==> src/rtl/bus_pkg.sv <==
// Shared definitions for the system bus arbitration protocol.
// Imported by the master port and by the arbiter and slave ports.
//  - BUS_ADDR_WIDTH / BUS_DATA_WIDTH : default serial address / data widths
//  - MODE_READ / MODE_WRITE          : encoding of the mmode line
//  - IDLE .. DONE                    : master-port state encoding
//  - cnt_width()                     : width of a 0..N-1 bit counter for the larger field
package bus_pkg;

    localparam int unsigned BUS_ADDR_WIDTH = 12;
    localparam int unsigned BUS_DATA_WIDTH = 8;

    localparam logic MODE_READ  = 1'b0;
    localparam logic MODE_WRITE = 1'b1;

    localparam logic [2:0] IDLE  = 3'd0;
    localparam logic [2:0] REQ   = 3'd1;
    localparam logic [2:0] ADDR  = 3'd2;
    localparam logic [2:0] WDATA = 3'd3;
    localparam logic [2:0] RWAIT = 3'd4;
    localparam logic [2:0] RDATA = 3'd5;
    localparam logic [2:0] DONE  = 3'd6;

    typedef enum logic [2:0] {
        StIdle  = IDLE,
        StReq   = REQ,
        StAddr  = ADDR,
        StWdata = WDATA,
        StRwait = RWAIT,
        StRdata = RDATA,
        StDone  = DONE
    } bus_state_e;

    function automatic int unsigned cnt_width(input int unsigned a, input int unsigned b);
        int unsigned m;
        m = (a > b) ? a : b;
        return (m > 1) ? $clog2(m) : 1;
    endfunction

endpackage

==> src/rtl/bus_shift_reg.sv <==
// Parameterised shift register used both as PISO (load + shift out) and SIPO (shift in).
// Shifts right: ser_i enters at the MSB, ser_o is the LSB, so both directions are LSB-first.
// Priority: clear > load > shift.
//  clk_i       clock, rising edge
//  rst_i       asynchronous active-high reset
//  clear_i     synchronous clear to zero
//  load_i      parallel load from par_i
//  shift_i     shift one position
//  ser_i       serial input (enters at MSB)
//  par_i       parallel load value
//  ser_o       serial output (current LSB)
//  par_o       current register contents
//  par_next_o  value the register takes at the next edge
module bus_shift_reg #(
    parameter int unsigned Width = 8
) (
    input  logic             clk_i,
    input  logic             rst_i,
    input  logic             clear_i,
    input  logic             load_i,
    input  logic             shift_i,
    input  logic             ser_i,
    input  logic [Width-1:0] par_i,
    output logic             ser_o,
    output logic [Width-1:0] par_o,
    output logic [Width-1:0] par_next_o
);

    logic [Width-1:0] data_q;
    logic [Width-1:0] data_d;

    always_comb begin
        data_d = data_q;
        if (clear_i) begin
            data_d = '0;
        end else if (load_i) begin
            data_d = par_i;
        end else if (shift_i) begin
            // Written without a slice so Width == 1 stays legal.
            data_d = (data_q >> 1) | (Width'(ser_i) << (Width - 1));
        end
    end

    always_ff @(posedge clk_i or posedge rst_i) begin
        if (rst_i) begin
            data_q <= '0;
        end else begin
            data_q <= data_d;
        end
    end

    assign ser_o      = data_q[0];
    assign par_o      = data_q;
    assign par_next_o = data_d;

endmodule

==> src/rtl/bus_master_port.sv <==
// Master-side endpoint of the system bus arbitration protocol. Accepts one local read/write,
// requests the bus, serialises address (+ write data) LSB-first once granted, captures serial
// read data, then releases breq and pulses rsp_valid. Losing the grant mid-transfer restarts the
// whole transfer from address bit 0.
// Optional feature: define BUS_TIMEOUT_EN to abort reads that wait TIMEOUT cycles with no svalid
// (rsp_err=1); otherwise RWAIT waits indefinitely and rsp_err is always 0.
//  clk, rst                    clock / asynchronous active-high reset
//  req_valid/ready/write/addr/wdata   local request handshake
//  rsp_valid/rdata/err         one-cycle completion pulse, held read data, timeout flag
//  breq, bgrant                arbiter request / grant
//  mout, mvalid, mmode         serial address/write-data bit, its qualifier, transfer direction
//  srdata, svalid              serial read-data bit from slave and its qualifier
module bus_master_port
    import bus_pkg::*;
#(
    parameter int unsigned ADDR_WIDTH = BUS_ADDR_WIDTH,
    parameter int unsigned DATA_WIDTH = BUS_DATA_WIDTH,
    parameter int unsigned TIMEOUT    = 255
) (
    input  logic                  clk,
    input  logic                  rst,
    input  logic                  req_valid,
    output logic                  req_ready,
    input  logic                  req_write,
    input  logic [ADDR_WIDTH-1:0] req_addr,
    input  logic [DATA_WIDTH-1:0] req_wdata,
    output logic                  rsp_valid,
    output logic [DATA_WIDTH-1:0] rsp_rdata,
    output logic                  rsp_err,
    output logic                  breq,
    input  logic                  bgrant,
    output logic                  mout,
    output logic                  mvalid,
    output logic                  mmode,
    input  logic                  srdata,
    input  logic                  svalid
);

    localparam int unsigned CW = cnt_width(ADDR_WIDTH, DATA_WIDTH);

    bus_state_e            state_q, state_d;
    logic [CW-1:0]         cnt_q, cnt_d;
    logic                  write_q;
    logic [ADDR_WIDTH-1:0] addr_q;
    logic [DATA_WIDTH-1:0] wdata_q;
    logic [DATA_WIDTH-1:0] rdata_q;
    logic                  err_q, err_d;

    logic tx_load, tx_shift, tx_ser;
    logic rx_shift, rx_clear, rdata_load;
    logic timeout_hit;
    logic [DATA_WIDTH-1:0] rx_next;
    logic [ADDR_WIDTH+DATA_WIDTH-1:0] unused_tx_par, unused_tx_next;
    logic [DATA_WIDTH-1:0] unused_rx_par;
    logic unused_rx_ser;

`ifdef BUS_TIMEOUT_EN
    localparam int unsigned TW = (TIMEOUT > 1) ? $clog2(TIMEOUT + 1) : 1;
    logic [TW-1:0] tmo_q;

    assign timeout_hit = (tmo_q == TW'(TIMEOUT - 1));

    // Counts consecutive RWAIT cycles; cleared whenever RWAIT is left.
    always_ff @(posedge clk or posedge rst) begin
        if (rst) begin
            tmo_q <= '0;
        end else if (state_q == StRwait && state_d == StRwait) begin
            tmo_q <= tmo_q + TW'(1);
        end else begin
            tmo_q <= '0;
        end
    end
`else
    logic unused_timeout;
    assign unused_timeout = ^TIMEOUT;
    assign timeout_hit    = 1'b0;
`endif

    always_comb begin
        state_d    = state_q;
        cnt_d      = cnt_q;
        tx_load    = 1'b0;
        tx_shift   = 1'b0;
        rx_shift   = 1'b0;
        rx_clear   = 1'b0;
        rdata_load = 1'b0;
        err_d      = 1'b0;
        unique case (state_q)
            StIdle: if (req_valid) state_d = StReq;
            StReq: begin
                if (bgrant) begin
                    state_d = StAddr;
                    tx_load = 1'b1;
                    cnt_d   = '0;
                end
            end
            StAddr, StWdata, StRwait, StRdata: begin
                if (!bgrant) begin
                    // Grant lost: drop everything and re-arbitrate with breq still high.
                    state_d  = StReq;
                    cnt_d    = '0;
                    rx_clear = 1'b1;
                end else if (state_q == StAddr) begin
                    tx_shift = 1'b1;
                    if (cnt_q == CW'(ADDR_WIDTH - 1)) begin
                        cnt_d   = '0;
                        state_d = (write_q == MODE_WRITE) ? StWdata : StRwait;
                    end else begin
                        cnt_d = cnt_q + CW'(1);
                    end
                end else if (state_q == StWdata) begin
                    tx_shift = 1'b1;
                    if (cnt_q == CW'(DATA_WIDTH - 1)) begin
                        cnt_d   = '0;
                        state_d = StDone;
                    end else begin
                        cnt_d = cnt_q + CW'(1);
                    end
                end else if (svalid) begin
                    // First svalid in RWAIT already carries bit 0.
                    rx_shift = 1'b1;
                    if (cnt_q == CW'(DATA_WIDTH - 1)) begin
                        cnt_d      = '0;
                        state_d    = StDone;
                        rdata_load = 1'b1;
                    end else begin
                        cnt_d   = cnt_q + CW'(1);
                        state_d = StRdata;
                    end
                end else if (state_q == StRwait && timeout_hit) begin
                    state_d = StDone;
                    err_d   = 1'b1;
                end
            end
            StDone:  state_d = StIdle;
            default: state_d = StIdle;
        endcase
    end

    always_ff @(posedge clk or posedge rst) begin
        if (rst) begin
            state_q <= StIdle;
            cnt_q   <= '0;
            write_q <= MODE_READ;
            addr_q  <= '0;
            wdata_q <= '0;
            rdata_q <= '0;
            err_q   <= 1'b0;
        end else begin
            state_q <= state_d;
            cnt_q   <= cnt_d;
            err_q   <= err_d;
            if (state_q == StIdle && req_valid) begin
                write_q <= req_write;
                addr_q  <= req_addr;
                wdata_q <= req_wdata;
            end
            if (rdata_load) rdata_q <= rx_next;
        end
    end

    // Reloaded from the held request on every grant so a restart begins at address bit 0.
    bus_shift_reg #(
        .Width(ADDR_WIDTH + DATA_WIDTH)
    ) u_tx_sr (
        .clk_i     (clk),
        .rst_i     (rst),
        .clear_i   (1'b0),
        .load_i    (tx_load),
        .shift_i   (tx_shift),
        .ser_i     (1'b0),
        .par_i     ({wdata_q, addr_q}),
        .ser_o     (tx_ser),
        .par_o     (unused_tx_par),
        .par_next_o(unused_tx_next)
    );

    bus_shift_reg #(
        .Width(DATA_WIDTH)
    ) u_rx_sr (
        .clk_i     (clk),
        .rst_i     (rst),
        .clear_i   (rx_clear),
        .load_i    (1'b0),
        .shift_i   (rx_shift),
        .ser_i     (srdata),
        .par_i     ('0),
        .ser_o     (unused_rx_ser),
        .par_o     (unused_rx_par),
        .par_next_o(rx_next)
    );

    assign req_ready = (state_q == StIdle);
    assign breq      = (state_q != StIdle) && (state_q != StDone);
    assign mvalid    = (state_q == StAddr) || (state_q == StWdata);
    assign mout      = mvalid & tx_ser;
    assign mmode     = write_q;
    assign rsp_valid = (state_q == StDone);
    assign rsp_err   = (state_q == StDone) & err_q;
    assign rsp_rdata = rdata_q;

endmodule

==> config.mk <==
export PLATFORM = ihp-sg13g2
export DESIGN_NAME = bus_master_port
export DESIGN_NICKNAME = d
export VERILOG_FILES = /design/src/rtl/bus_pkg.sv /design/src/rtl/bus_shift_reg.sv /design/src/rtl/bus_master_port.sv
export SDC_FILE = /design/constraint.sdc
export NUM_CORES = 1
export LEC_CHECK = 0
export BUFFER_PORTS_ARGS = -buffer_cell sg13g2_buf_2
export CORE_ASPECT_RATIO = 0.6
export CORE_MARGIN = 24
export CORE_UTILIZATION = 50
export DETAILED_ROUTE_END_ITERATION = 16
export GPL_TIMING_DRIVEN = 0
export PLACE_DENSITY = 0.81
export SYNTH_ARGS = -nofsm -noshare
export SYNTH_HDL_FRONTEND = slang
export SYNTH_SLANG_ARGS = --single-unit
==> constraint.sdc <==
create_clock -name clk -period 1.3 [get_ports clk]
set_input_delay 0.065 -clock clk [delete_from_list [all_inputs] [get_ports clk]]
set_output_delay 0.065 -clock clk [all_outputs]
set_load 0.02 [all_outputs]
==> results.py, run 1 <==
metrics = {
    "detailed_routing": {
        "wire_per_inst_um": 25.6,
        "viasPerCell": 5.96,
        "routed_wl_um": 9310,
        "drc": 0,
        "routed-wl-metal3_um": 4470,
        "wl_metal2_um": 4770,
        "vias": 2168,
        "metal4WireLength_um": 70,
        "antenna_left": 0,
        "first_iter_violations": 70,
        "drt_first_pass_iters": 4,
    },
    "sta": {
        "hold_viol_final": 0,
        "fin_crit_ns": 1.26,
        "drv_slew": 0,
        "setup_violations": 0,
        "drv_fanout": 1,
        "max_freq_mhz": 796,
        "worst_pin_slew_ns": 0.265,
        "fin_skew_ns": 0.00301,
        "relSlewSlack": 0.894,
        "layout_worst_path_cycle_share": 0.966,
    },
    "place": {
        "place_hpwl_um": 7020,
        "placed_area_sq_um": 5740,
        "place.gp.congestion": 0.476,
        "dpl.cell_count": 324,
        "io_buffer_count": 39,
    },
    "power_and_ir_drop": {
        "pwr-share-clk": 0.208,
        "p_int_mw": 5.37,
        "p_leak_nw": 265,
        "p_sw_frac": 0.228,
        "power_mw": 6.95,
        "peakVddDrop_mv": 9.16,
        "power.switching_mw": 1.59,
        "p_seq_frac": 0.561,
        "p_per_area_nw_per_um2": 1060,
        "pwr-share-comb": 0.231,
    },
    "run_status": {
        "violations": "fanout limit",
        "outcome": "finished with violations",
    },
    "run": {
        "maxCapViolations": 0,
    },
    "synthesis": {
        "synth_seq_cells": 64,
        "synth_area_sq_um": 5220,
        "yosysUniqueCellTypes": 28,
        "synth.avg_cell_area_sq_um": 19.9,
        "synth_compound_area_frac": 0.0996,
        "synth_xor_area_frac": 0,
        "synth-simple-area-share": 0.137,
        "syn_inst": 262,
        "muxShareOfSynthArea": 0.115,
        "yosys_warnings": 1,
        "syn_nets": 289,
        "synth_comb_area_leader": "simple AND/OR/NAND/NOR gates",
        "ys_seq_area_frac": 0.601,
    },
    "finish": {
        "final_area_sq_um": 6570,
        "fin_cells": 364,
        "final_nets": 393,
        "drive_above_1_share": 0.242,
        "antenna_cells": 0,
        "area_growth_pct": 25.8,
    },
    "floorplanning": {
        "fp-row-count": 20,
        "io_pins": 42,
        "core_sq_um": 9940,
        "fp.dieH_um": 127,
        "nWellTaps": 0,
        "initial_core_util": 0.525,
        "die_area_sq_um": 22900,
        "die_w_um": 180,
    },
    "grt": {
        "antenna_found_initial": 0,
        "grt_pass1_vias": 2351,
        "grt_overflow": 0,
        "grt_first_pass_wirelength_um": 14700,
        "grt_start_max_net_pins": 17,
        "grtUsageTotal": 0.0573,
    },
    "clocking": {
        "clock-sinks": 64,
        "cts_made_buffers": 17,
        "cts_tree": "done",
        "cts.clk_slew.worst_paths_ns": 0.03,
        "worstSkewPairLatency_ns": 0.32,
        "clockBufferDepth": 2,
        "cts_root_buf": "buf_4",
        "htree_levels": 4,
    },
    "worst_setup_path": {
        "crit_required_ns": 1.50,
        "crit_arrival_ns": 1.46,
        "worstPathMaxFanout": 8,
        "worstSetupStartpointType": "register",
        "criticalPathCategory": "reg -> reg",
        "end_kind": "register",
    },
    "worst_hold_path": {
        "holdCritPathClass": "in -> reg",
    },
}
==> state kept, by name (all words and copies together) (netlist names) <==
| signal | flops |
|---|---|
| u_tx_sr.par_o | 20 |
| mmode | 1 |
| u_rx_sr.par_o | 8 |
| addr_q | 12 |
| cnt_q | 4 |
| wdata_q | 8 |
| state_q | 3 |
| rsp_rdata | 8 |
==> cell usage after synthesis (all sizes together) <==
cell / n / share of area
a21o: 3 / 0.0073
a21oi: 15 / 0.026
a221oi: 1 / 0.0028
a22oi: 23 / 0.048
and2: 3 / 0.0056
and3: 2 / 0.0049
buf: 15 / 0.037
dfrbpq: 64 / 0.60
inv: 9 / 0.0097
mux2: 33 / 0.11
nand2: 61 / 0.085
nand2b: 5 / 0.0087
nand3: 1 / 0.0017
nand3b: 1 / 0.0024
nand4: 1 / 0.0021
nor2: 10 / 0.015
nor2b: 2 / 0.0042
nor3: 2 / 0.0035
nor4: 1 / 0.0042
o21ai: 9 / 0.016
tielo: 1 / 0.0014
==> cell usage in the layout (no fill, tap or decap), drive strengths merged, types with 2 or more instances in the layout <==
cell type    count
dfrbpq          64
mux2            33
nand2b           5
dlygate4sd3     22
nor3             2
nor2b            2
nor2            10
nand2           61
o21ai            9
a21o             3
inv              9
and2             3
and3             2
a22oi           23
a21oi           15
buf             95
==> path summary, 6_finish.rpt <==
path / startpoint / to / slack [ns] / depth (start not counted)
hold / removal: req_valid / wdata_q[0]$_DFFE_PP0P_ / 0.03 / 3
min in group asynchronous: rst / u_rx_sr.par_o[7]$_DFF_PP0_ / 0.11 / 3
setup reg to reg: state_q[2]$_DFFE_PP0P_ / rsp_rdata[4]$_DFFE_PP0P_ / 0.04 / 9
max in group asynchronous: rst / u_tx_sr.par_o[4]$_DFFE_PP0P_ / 0.62 / 5
hold reg to reg: u_tx_sr.par_o[0]$_DFFE_PP0P_ / u_tx_sr.par_o[0]$_DFFE_PP0P_ / 0.29 / 2
setup / recovery: state_q[2]$_DFFE_PP0P_ / rsp_rdata[4]$_DFFE_PP0P_ / 0.04 / 9
==> per-stage QoR <==
step           setup TNS [ns]  hold WS, ns  setup slack (ns)  utilization
2_1_floorplan               0        0.186             0.148            -
3_3_place_gp                0        0.257             0.104        0.561
3_5_place_dp            -3.69        0.259            -0.262        0.578
4_1_cts                     0       0.0179            0.0118        0.656
5_1_grt              -0.00149       0.0230          -0.00142        0.661
6_report                    0       0.0253            0.0437        0.661
==> repair_timing <==
action                                  CTS  global route
pin swaps                                 0             1
hold buffers                             22             0
cloned                                    0             0
gates resized for setup                   8            12
hold endpoints to repair                 22             0
setup buffers                             1             0
endpoints found under the setup margin   49            44
==> critical path: stages, from the launching register on <==
cell and delay, ns:
dfrbpq_2 0.20, buf_16 0.07, buf_4 0.10, nor2b_2 0.12, and3_1 0.15, buf_8 0.08
buf_8 0.07, and2_2 0.10, buf_8 0.09, mux2_1 0.16
==> cells by family (layout without fill, tap and decap cells) <==
logic type / Yosys count / count (layout)
and+or+nand+nor: 89 / 89
other: 1 / 1
AOI/OAI and AO/OA: 51 / 51
muxes: 33 / 33
buffers and inverters: 24 / 126
DFF: 64 / 64
==> cell type report <==
| cell class | instances | area, sq um |
|---|---|---|
| clock buffers | 17 | 392 |
| tie cells | 1 | 7.26 |
| plain buffers | 15 | 192 |
| repair buffers | 85 | 929 |
| multi-input cells | 173 | 1860 |
| fillers | 454 | 3370 |
| flip-flops and latches | 64 | 3140 |
| inverters | 9 | 54.4 |
==> routing by layer <==
metal | vias up | share of wire | track usage
Metal1 | 1158 | - | -
Metal2 | 987 | 0.51 | 0.129
Metal3 | 23 | 0.48 | 0.103
Metal4 | 0 | 0.0075 | 0
Metal5 | - | 0 | 0
==> power groups by stage <==
stage | registers (mW) | logic [mW] | clock network, mW
floorplan | 3.84 | 1.11 | 0
global placement | 3.91 | 1.38 | 0
detailed placement | 3.92 | 1.51 | 0
CTS | 3.90 | 1.58 | 1.46
global route | 3.96 | 1.77 | 1.54
finish | 3.90 | 1.61 | 1.45
Power figures use the tool's default switching activity.
==> run 2, diff against run 1 <==
PLACE_DENSITY = 0.8   (was 0.81)
SYNTH_HIERARCHICAL = 1   (was not set)
==> run 2 against run 1 <==
The run still ends with fanout limit unresolved. Fmax is 1.2% lower. Clock-buffer cell count stayed put. Wire length rose by 22%. Clock skew up 0.0028 ns. Utilization grew 5.7 points. Worst hold slack gained 0.0040 ns. Combinational power grew 24%. Setup slack got worse by 0.015 ns. Register-to-register slack worse by 0.02 ns. Largest power group unchanged. Die area rose by 8.6%.
==> results.py, run 2 <==
metrics = {
    "run_status": {
        "outcome": "finished with violations",
        "violations": "fanout limit",
    },
    "finish": {
        "final_nets": 459,
        "fill_cells": 455,
        "layout_common_cells": "dfrbpq_1 (61), mux2_1 (59), buf_2 (46), o21ai_1 (42), nand2b_1 (34)",
        "fin_cells": 430,
        "antenna_cells": 0,
        "drive_above_1_share": 0.230,
        "final_common_cell": "dfrbpq_1",
        "area_growth_pct": 35.1,
        "largest_register_ffs": 20,
    },
    "sta": {
        "worst_pin_slew_ns": 0.253,
        "layout_worst_path_cycle_share": 0.978,
        "fin_crit_ns": 1.27,
        "drv_slew": 0,
        "relSlewSlack": 0.899,
        "drv_fanout": 1,
        "grt_setup_unrepaired": "yes",
        "max_freq_mhz": 786,
        "hold_viol_final": 0,
        "fin_skew_ns": 0.00581,
        "setup_violations": 0,
    },
    "floorplanning": {
        "fp-row-count": 21,
        "core_sq_um": 11100,
        "nWellTaps": 0,
        "die_w_um": 188,
        "die_area_sq_um": 24800,
        "fp.dieH_um": 132,
        "initial_core_util": 0.531,
        "io_pins": 42,
    },
    "grt": {
        "grt_overflow": 0,
        "grt_pass1_vias": 2627,
        "grtUsageTotal": 0.0626,
        "antenna_found_initial": 0,
        "grt_start_max_net_pins": 17,
        "grt_first_pass_wirelength_um": 17400,
    },
    "worst_hold_path": {
        "holdCritPathClass": "in -> async",
    },
    "worst_setup_path": {
        "r2r_slack_ns": 0.03,
        "r2r-end": "rsp_rdata[2]$_DFFE_PP0P_",
        "cp-startpoint": "state_q[1]$_DFFE_PP0P_",
        "crit_arrival_ns": 1.44,
        "worst_r2r_startpoint": "state_q[1]$_DFFE_PP0P_",
        "crit_required_ns": 1.47,
        "end_kind": "register",
        "worstPathMaxFanout": 8,
        "ff2ff_path_depth": 9,
        "worstSetupStartpointType": "register",
        "criticalPathCategory": "reg -> reg",
        "crit_end": "rsp_rdata[2]$_DFFE_PP0P_",
    },
    "clocking": {
        "cts_root_buf": "buf_8",
        "worstSkewPairLatency_ns": 0.29,
        "cts_made_buffers": 17,
        "clock-sinks": 64,
        "htree_levels": 4,
        "cts_tree": "done",
        "clockBufferDepth": 2,
        "cts.clk_slew.worst_paths_ns": 0.03,
    },
    "detailed_routing": {
        "drt_first_pass_iters": 4,
        "drc": 0,
        "vias": 2474,
        "routed_wl_um": 11300,
        "wire_per_inst_um": 26.3,
        "first_iter_violations": 148,
        "viasPerCell": 5.75,
        "antenna_left": 0,
    },
    "place": {
        "place_hpwl_um": 7890,
        "place.gp.congestion": 0.515,
        "dpl.cell_count": 376,
        "io_buffer_count": 40,
    },
    "power_and_ir_drop": {
        "p_leak_nw": 277,
        "power_mw": 8.28,
        "peakVddDrop_mv": 16.7,
        "p_per_area_nw_per_um2": 1040,
    },
    "synthesis": {
        "syn_inst": 298,
        "synth.avg_cell_area_sq_um": 19.8,
        "yosys_warnings": 5,
        "synth_area_sq_um": 5890,
    },
    "run": {
        "maxCapViolations": 0,
    },
}
## run 2: cell types whose count changed in the layout (fill, tap and decap cells not counted), moves of 9 or more
| cell | before | now |
|---|---|---|
| mux2_1 | 33 | 59 |
| a21oi_1 | 15 | 6 |
| buf_8 | 19 | 6 |
| nand2_1 | 60 | 3 |
| o21ai_1 | 9 | 42 |
| tielo | 1 | 19 |
| nand2b_1 | 4 | 34 |
| buf_16 | 1 | 22 |
| nor2_1 | 7 | 32 |
| a22oi_1 | 23 | 3 |
## run 2: routing by layer
| metal | up-vias | GRT usage | wire (um) |
|---|---|---|---|
| Metal1 | 1314 | - | - |
| Metal4 | 0 | 0 | 160 |
| Metal3 | 34 | 0.107 | 5330 |
| Metal2 | 1126 | 0.147 | 5840 |
| Metal5 | - | 0 | 0 |
## run 2: what timing repair did
action | 4_1_cts | 5_1_grt
setup endpoints to repair | 58 | 45
cloned | 0 | 0
pin swaps | 5 | 6
resized for setup | 23 | 16
setup buffers | 7 | 11
hold buffers | 21 | 0
endpoints found under the hold margin | 21 | 0
## run 2: worst min-delay path by stage
| stage | end | startpoint | cells after the start | slack, ns |
|---|---|---|---|---|
| floorplan | addr_q[0]$_DFFE_PP0P_ | req_addr[0] | 1 | 0.20 |
| global placement | wdata_q[1]$_DFFE_PP0P_ | req_wdata[1] | 2 | 0.26 |
| detailed placement | wdata_q[1]$_DFFE_PP0P_ | req_wdata[1] | 2 | 0.26 |
| CTS | u_tx_sr/par_o[5]$_DFF_PP0_ | rst | 2 | 0.02 |
| global route | u_tx_sr/par_o[5]$_DFF_PP0_ | rst | 2 | 0.01 |
| finish | u_tx_sr/par_o[5]$_DFF_PP0_ | rst | 2 | 0.03 |
## run 2: power breakdown
part / switching [mW] / internal (mW) / total, mW
combinational: 0.811 / 1.19 / 2.00
sequential: 0.226 / 3.53 / 3.75
clock: 0.693 / 1.84 / 2.53
## run 2: critical path, cell delays in order (launching register included)
cell      delay, ns
dfrbpq_2       0.20
buf_16         0.08
nor2b_2        0.06
and2_2         0.11
and2_2         0.13
buf_16         0.09
mux2_1         0.16
o21ai_1        0.14
nor2_2         0.06
mux2_1         0.12
## run 2: stage by stage
stage	cell area (sq um)	TNS, ns	util	worst slack [ns]	hold slack, ns
final	7960	0	0.718	0.0285	0.0293
after global routing	7960	-0.164	0.718	-0.0375	0.00970
after floorplan	6020	0	-	0.0372	0.196
after CTS	7780	0	0.701	0.00450	0.0233
after detailed placement	6530	-15.48	0.589	-0.592	0.258
after global placement	6380	-1.64	0.576	-0.101	0.257
## run 2: final cells by class
type	instances	area, sq um	area share
Multi-Input combinational cell	205	2380	0.300
Clock buffer	17	749	0.0942
Inverter	10	54.4	0.00684
Sequential cell	64	3140	0.395
Buffer	17	328	0.0413
Tie cell	19	138	0.0173
Timing Repair Buffer	98	1160	0.146
==> run 3, diff against run 2 <==
CTS_CLUSTER_DIAMETER = 100   (was not set)
RECOVER_POWER = 100   (was not set)
==> run 3 against run 2 <==
The run still ends with fanout limit unresolved. Worst hold slack better by 0.016 ns. Wire length about the same. First-iteration DRC count fell by 8.8%. Register-to-register slack about the same. Global-route usage unchanged. Clock skew about the same. Critical path depth did not move. Design area is 0.23% lower. Clock power about the same. Sequential share of layout area is 0.090 points higher. Via count grew 0.44%. Die area did not move. Largest cell class unchanged. Largest power group unchanged.
==> results.py, run 3 (synthesized netlist as in run 2, its figures left out) <==
metrics = {
    "power_and_ir_drop": {
        "power.switching_mw": 1.73,
        "p_int_mw": 6.55,
        "p_sw_frac": 0.209,
        "pwr-share-clk": 0.306,
        "peakVddDrop_mv": 16.7,
        "pwr-share-comb": 0.241,
        "p_seq_frac": 0.453,
        "p_leak_nw": 277,
        "p_per_area_nw_per_um2": 1040,
    },
    "finish": {
        "drive_above_1_share": 0.207,
        "fill_cells": 458,
        "final_nets": 459,
        "final_common_cell": "dfrbpq_1",
        "layout_common_cells": "dfrbpq_1 (61), mux2_1 (59), o21ai_1 (42), buf_1 (37), buf_2 (36)",
        "final_util": 0.716,
        "area_growth_pct": 34.8,
        "fin_cells": 430,
        "antenna_cells": 0,
        "largest_register_ffs": 20,
    },
    "sta": {
        "setup_violations": 0,
        "drv_slew": 0,
        "relSlewSlack": 0.898,
        "drv_fanout": 1,
        "layout_worst_path_cycle_share": 0.978,
        "max_freq_mhz": 786,
        "hold_ws_ns": 0.0451,
        "grt_setup_unrepaired": "yes",
        "fin_crit_ns": 1.27,
        "fin_skew_ns": 0.00571,
        "worst_pin_slew_ns": 0.255,
        "hold_viol_final": 0,
    },
    "run": {
        "maxCapViolations": 0,
    },
    "run_status": {
        "violations": "fanout limit",
        "outcome": "finished with violations",
    },
    "worst_setup_path": {
        "cp-startpoint": "state_q[1]$_DFFE_PP0P_",
        "cp_top_family": "simple AND/OR/NAND/NOR gates",
        "end_kind": "register",
        "ff2ff_path_depth": 9,
        "path_cells": "buf_16 > nor2b_2 > and2_2 > and2_2 > buf_16 > mux2_1 > o21ai_1 > nor2_2 > mux2_1",
        "path_buf_inv": 2,
        "worstSetupStartpointType": "register",
        "r2r_slack_ns": 0.03,
        "crit_arrival_ns": 1.44,
        "path_depth": 9,
        "r2r-end": "rsp_rdata[2]$_DFFE_PP0P_",
        "crit_required_ns": 1.47,
        "worstPathMaxFanout": 8,
        "max_stage_delay_ns": 0.20,
        "criticalPathCategory": "reg -> reg",
        "worst_r2r_startpoint": "state_q[1]$_DFFE_PP0P_",
        "cp_slowest_cell": "dfrbpq_2",
    },
    "clocking": {
        "clockBufferDepth": 2,
        "cts_root_buf": "buf_8",
        "cts_made_buffers": 17,
        "clock-sinks": 64,
        "cts_tree": "done",
        "htree_levels": 4,
        "cts.clk_slew.worst_paths_ns": 0.03,
        "worstSkewPairLatency_ns": 0.29,
    },
    "worst_hold_path": {
        "holdCritPathClass": "in -> async",
    },
    "grt": {
        "grt_pass1_vias": 2627,
        "grtUsageTotal": 0.0626,
        "antenna_found_initial": 0,
        "grt_overflow": 0,
        "grt_start_max_net_pins": 17,
        "grt_first_pass_wirelength_um": 17400,
    },
    "floorplanning": {
        "core_sq_um": 11100,
        "fp.dieH_um": 132,
        "fp-row-count": 21,
        "die_w_um": 188,
        "io_pins": 42,
        "initial_core_util": 0.531,
        "die_area_sq_um": 24800,
        "nWellTaps": 0,
    },
    "detailed_routing": {
        "metal4WireLength_um": 173,
        "wire_per_inst_um": 26.3,
        "viasPerCell": 5.78,
        "wl_metal2_um": 5820,
        "first_iter_violations": 135,
        "routed_wl_um": 11300,
        "antenna_left": 0,
        "routed-wl-metal3_um": 5340,
        "vias": 2485,
        "drc": 0,
        "drt_first_pass_iters": 4,
    },
    "place": {
        "io_buffer_count": 40,
        "dpl.cell_count": 376,
        "place_hpwl_um": 7890,
        "place.gp.congestion": 0.515,
    },
}
==> run 3: cell types whose count changed in the layout (fill, tap and decap cells not counted) <==
| cell | delta |
|---|---|
| buf_1 | +10 |
| buf_2 | -10 |
==> run 3: per-layer routing <==
metal / part of all wire / global-route usage
Metal2: 0.51 / 0.147
Metal3: 0.47 / 0.107
Metal4: 0.015 / 0
Metal5: 0 / 0
==> run 3: layout make-up <==
type	count	area, sq um	area share
Multi-Input combinational cell	205	2380	0.300
Buffer	17	328	0.0414
Clock buffer	17	749	0.0944
Tie cell	19	138	0.0174
Timing Repair Buffer	98	1140	0.144
Inverter	10	54.4	0.00686
Sequential cell	64	3140	0.396
==> run 3: power by group through the flow <==
stage	sequential [mW]	clock [mW]	combinational [mW]
2_1_floorplan	3.69	0	1.34
5_1_grt	3.81	2.64	2.15
3_5_place_dp	3.76	0	1.69
4_1_cts	3.75	2.55	1.87
6_report	3.75	2.53	1.99
3_3_place_gp	3.75	0	1.58
==> run 3: how the worst max path moves through the flow <==
stage	end	slack [ns]
detailed placement	u_tx_sr/par_o[2]$_DFF_PP0_	-0.59
global route	u_tx_sr/par_o[15]$_DFF_PP0_	-0.04
global placement	u_tx_sr/par_o[2]$_DFF_PP0_	-0.10
CTS	rsp_rdata[2]$_DFFE_PP0P_	0.004
floorplan	u_tx_sr/par_o[0]$_DFF_PP0_	0.04
finish	rsp_rdata[2]$_DFFE_PP0P_	0.03
==> run 3: timing repair <==
action | 4_1_cts | 5_1_grt
hold buffers | 21 | 0
pin swaps | 5 | 6
setup buffers | 7 | 11
gates resized for setup | 23 | 16
hold endpoints to repair | 21 | 0
endpoints found under the setup margin | 58 | 45
==> run 3: through the flow <==
stage	TNS [ns]	instance area, sq um	setup WS (ns)	power, mW
after global placement	-1.64	6380	-0.101	5.33
final	0	7940	0.0283	8.28
after global routing	-0.164	7940	-0.0375	8.60
after floorplan	0	6020	0.0372	5.03
after CTS	0	7780	0.00450	8.17
after detailed placement	-15.48	6530	-0.592	5.45
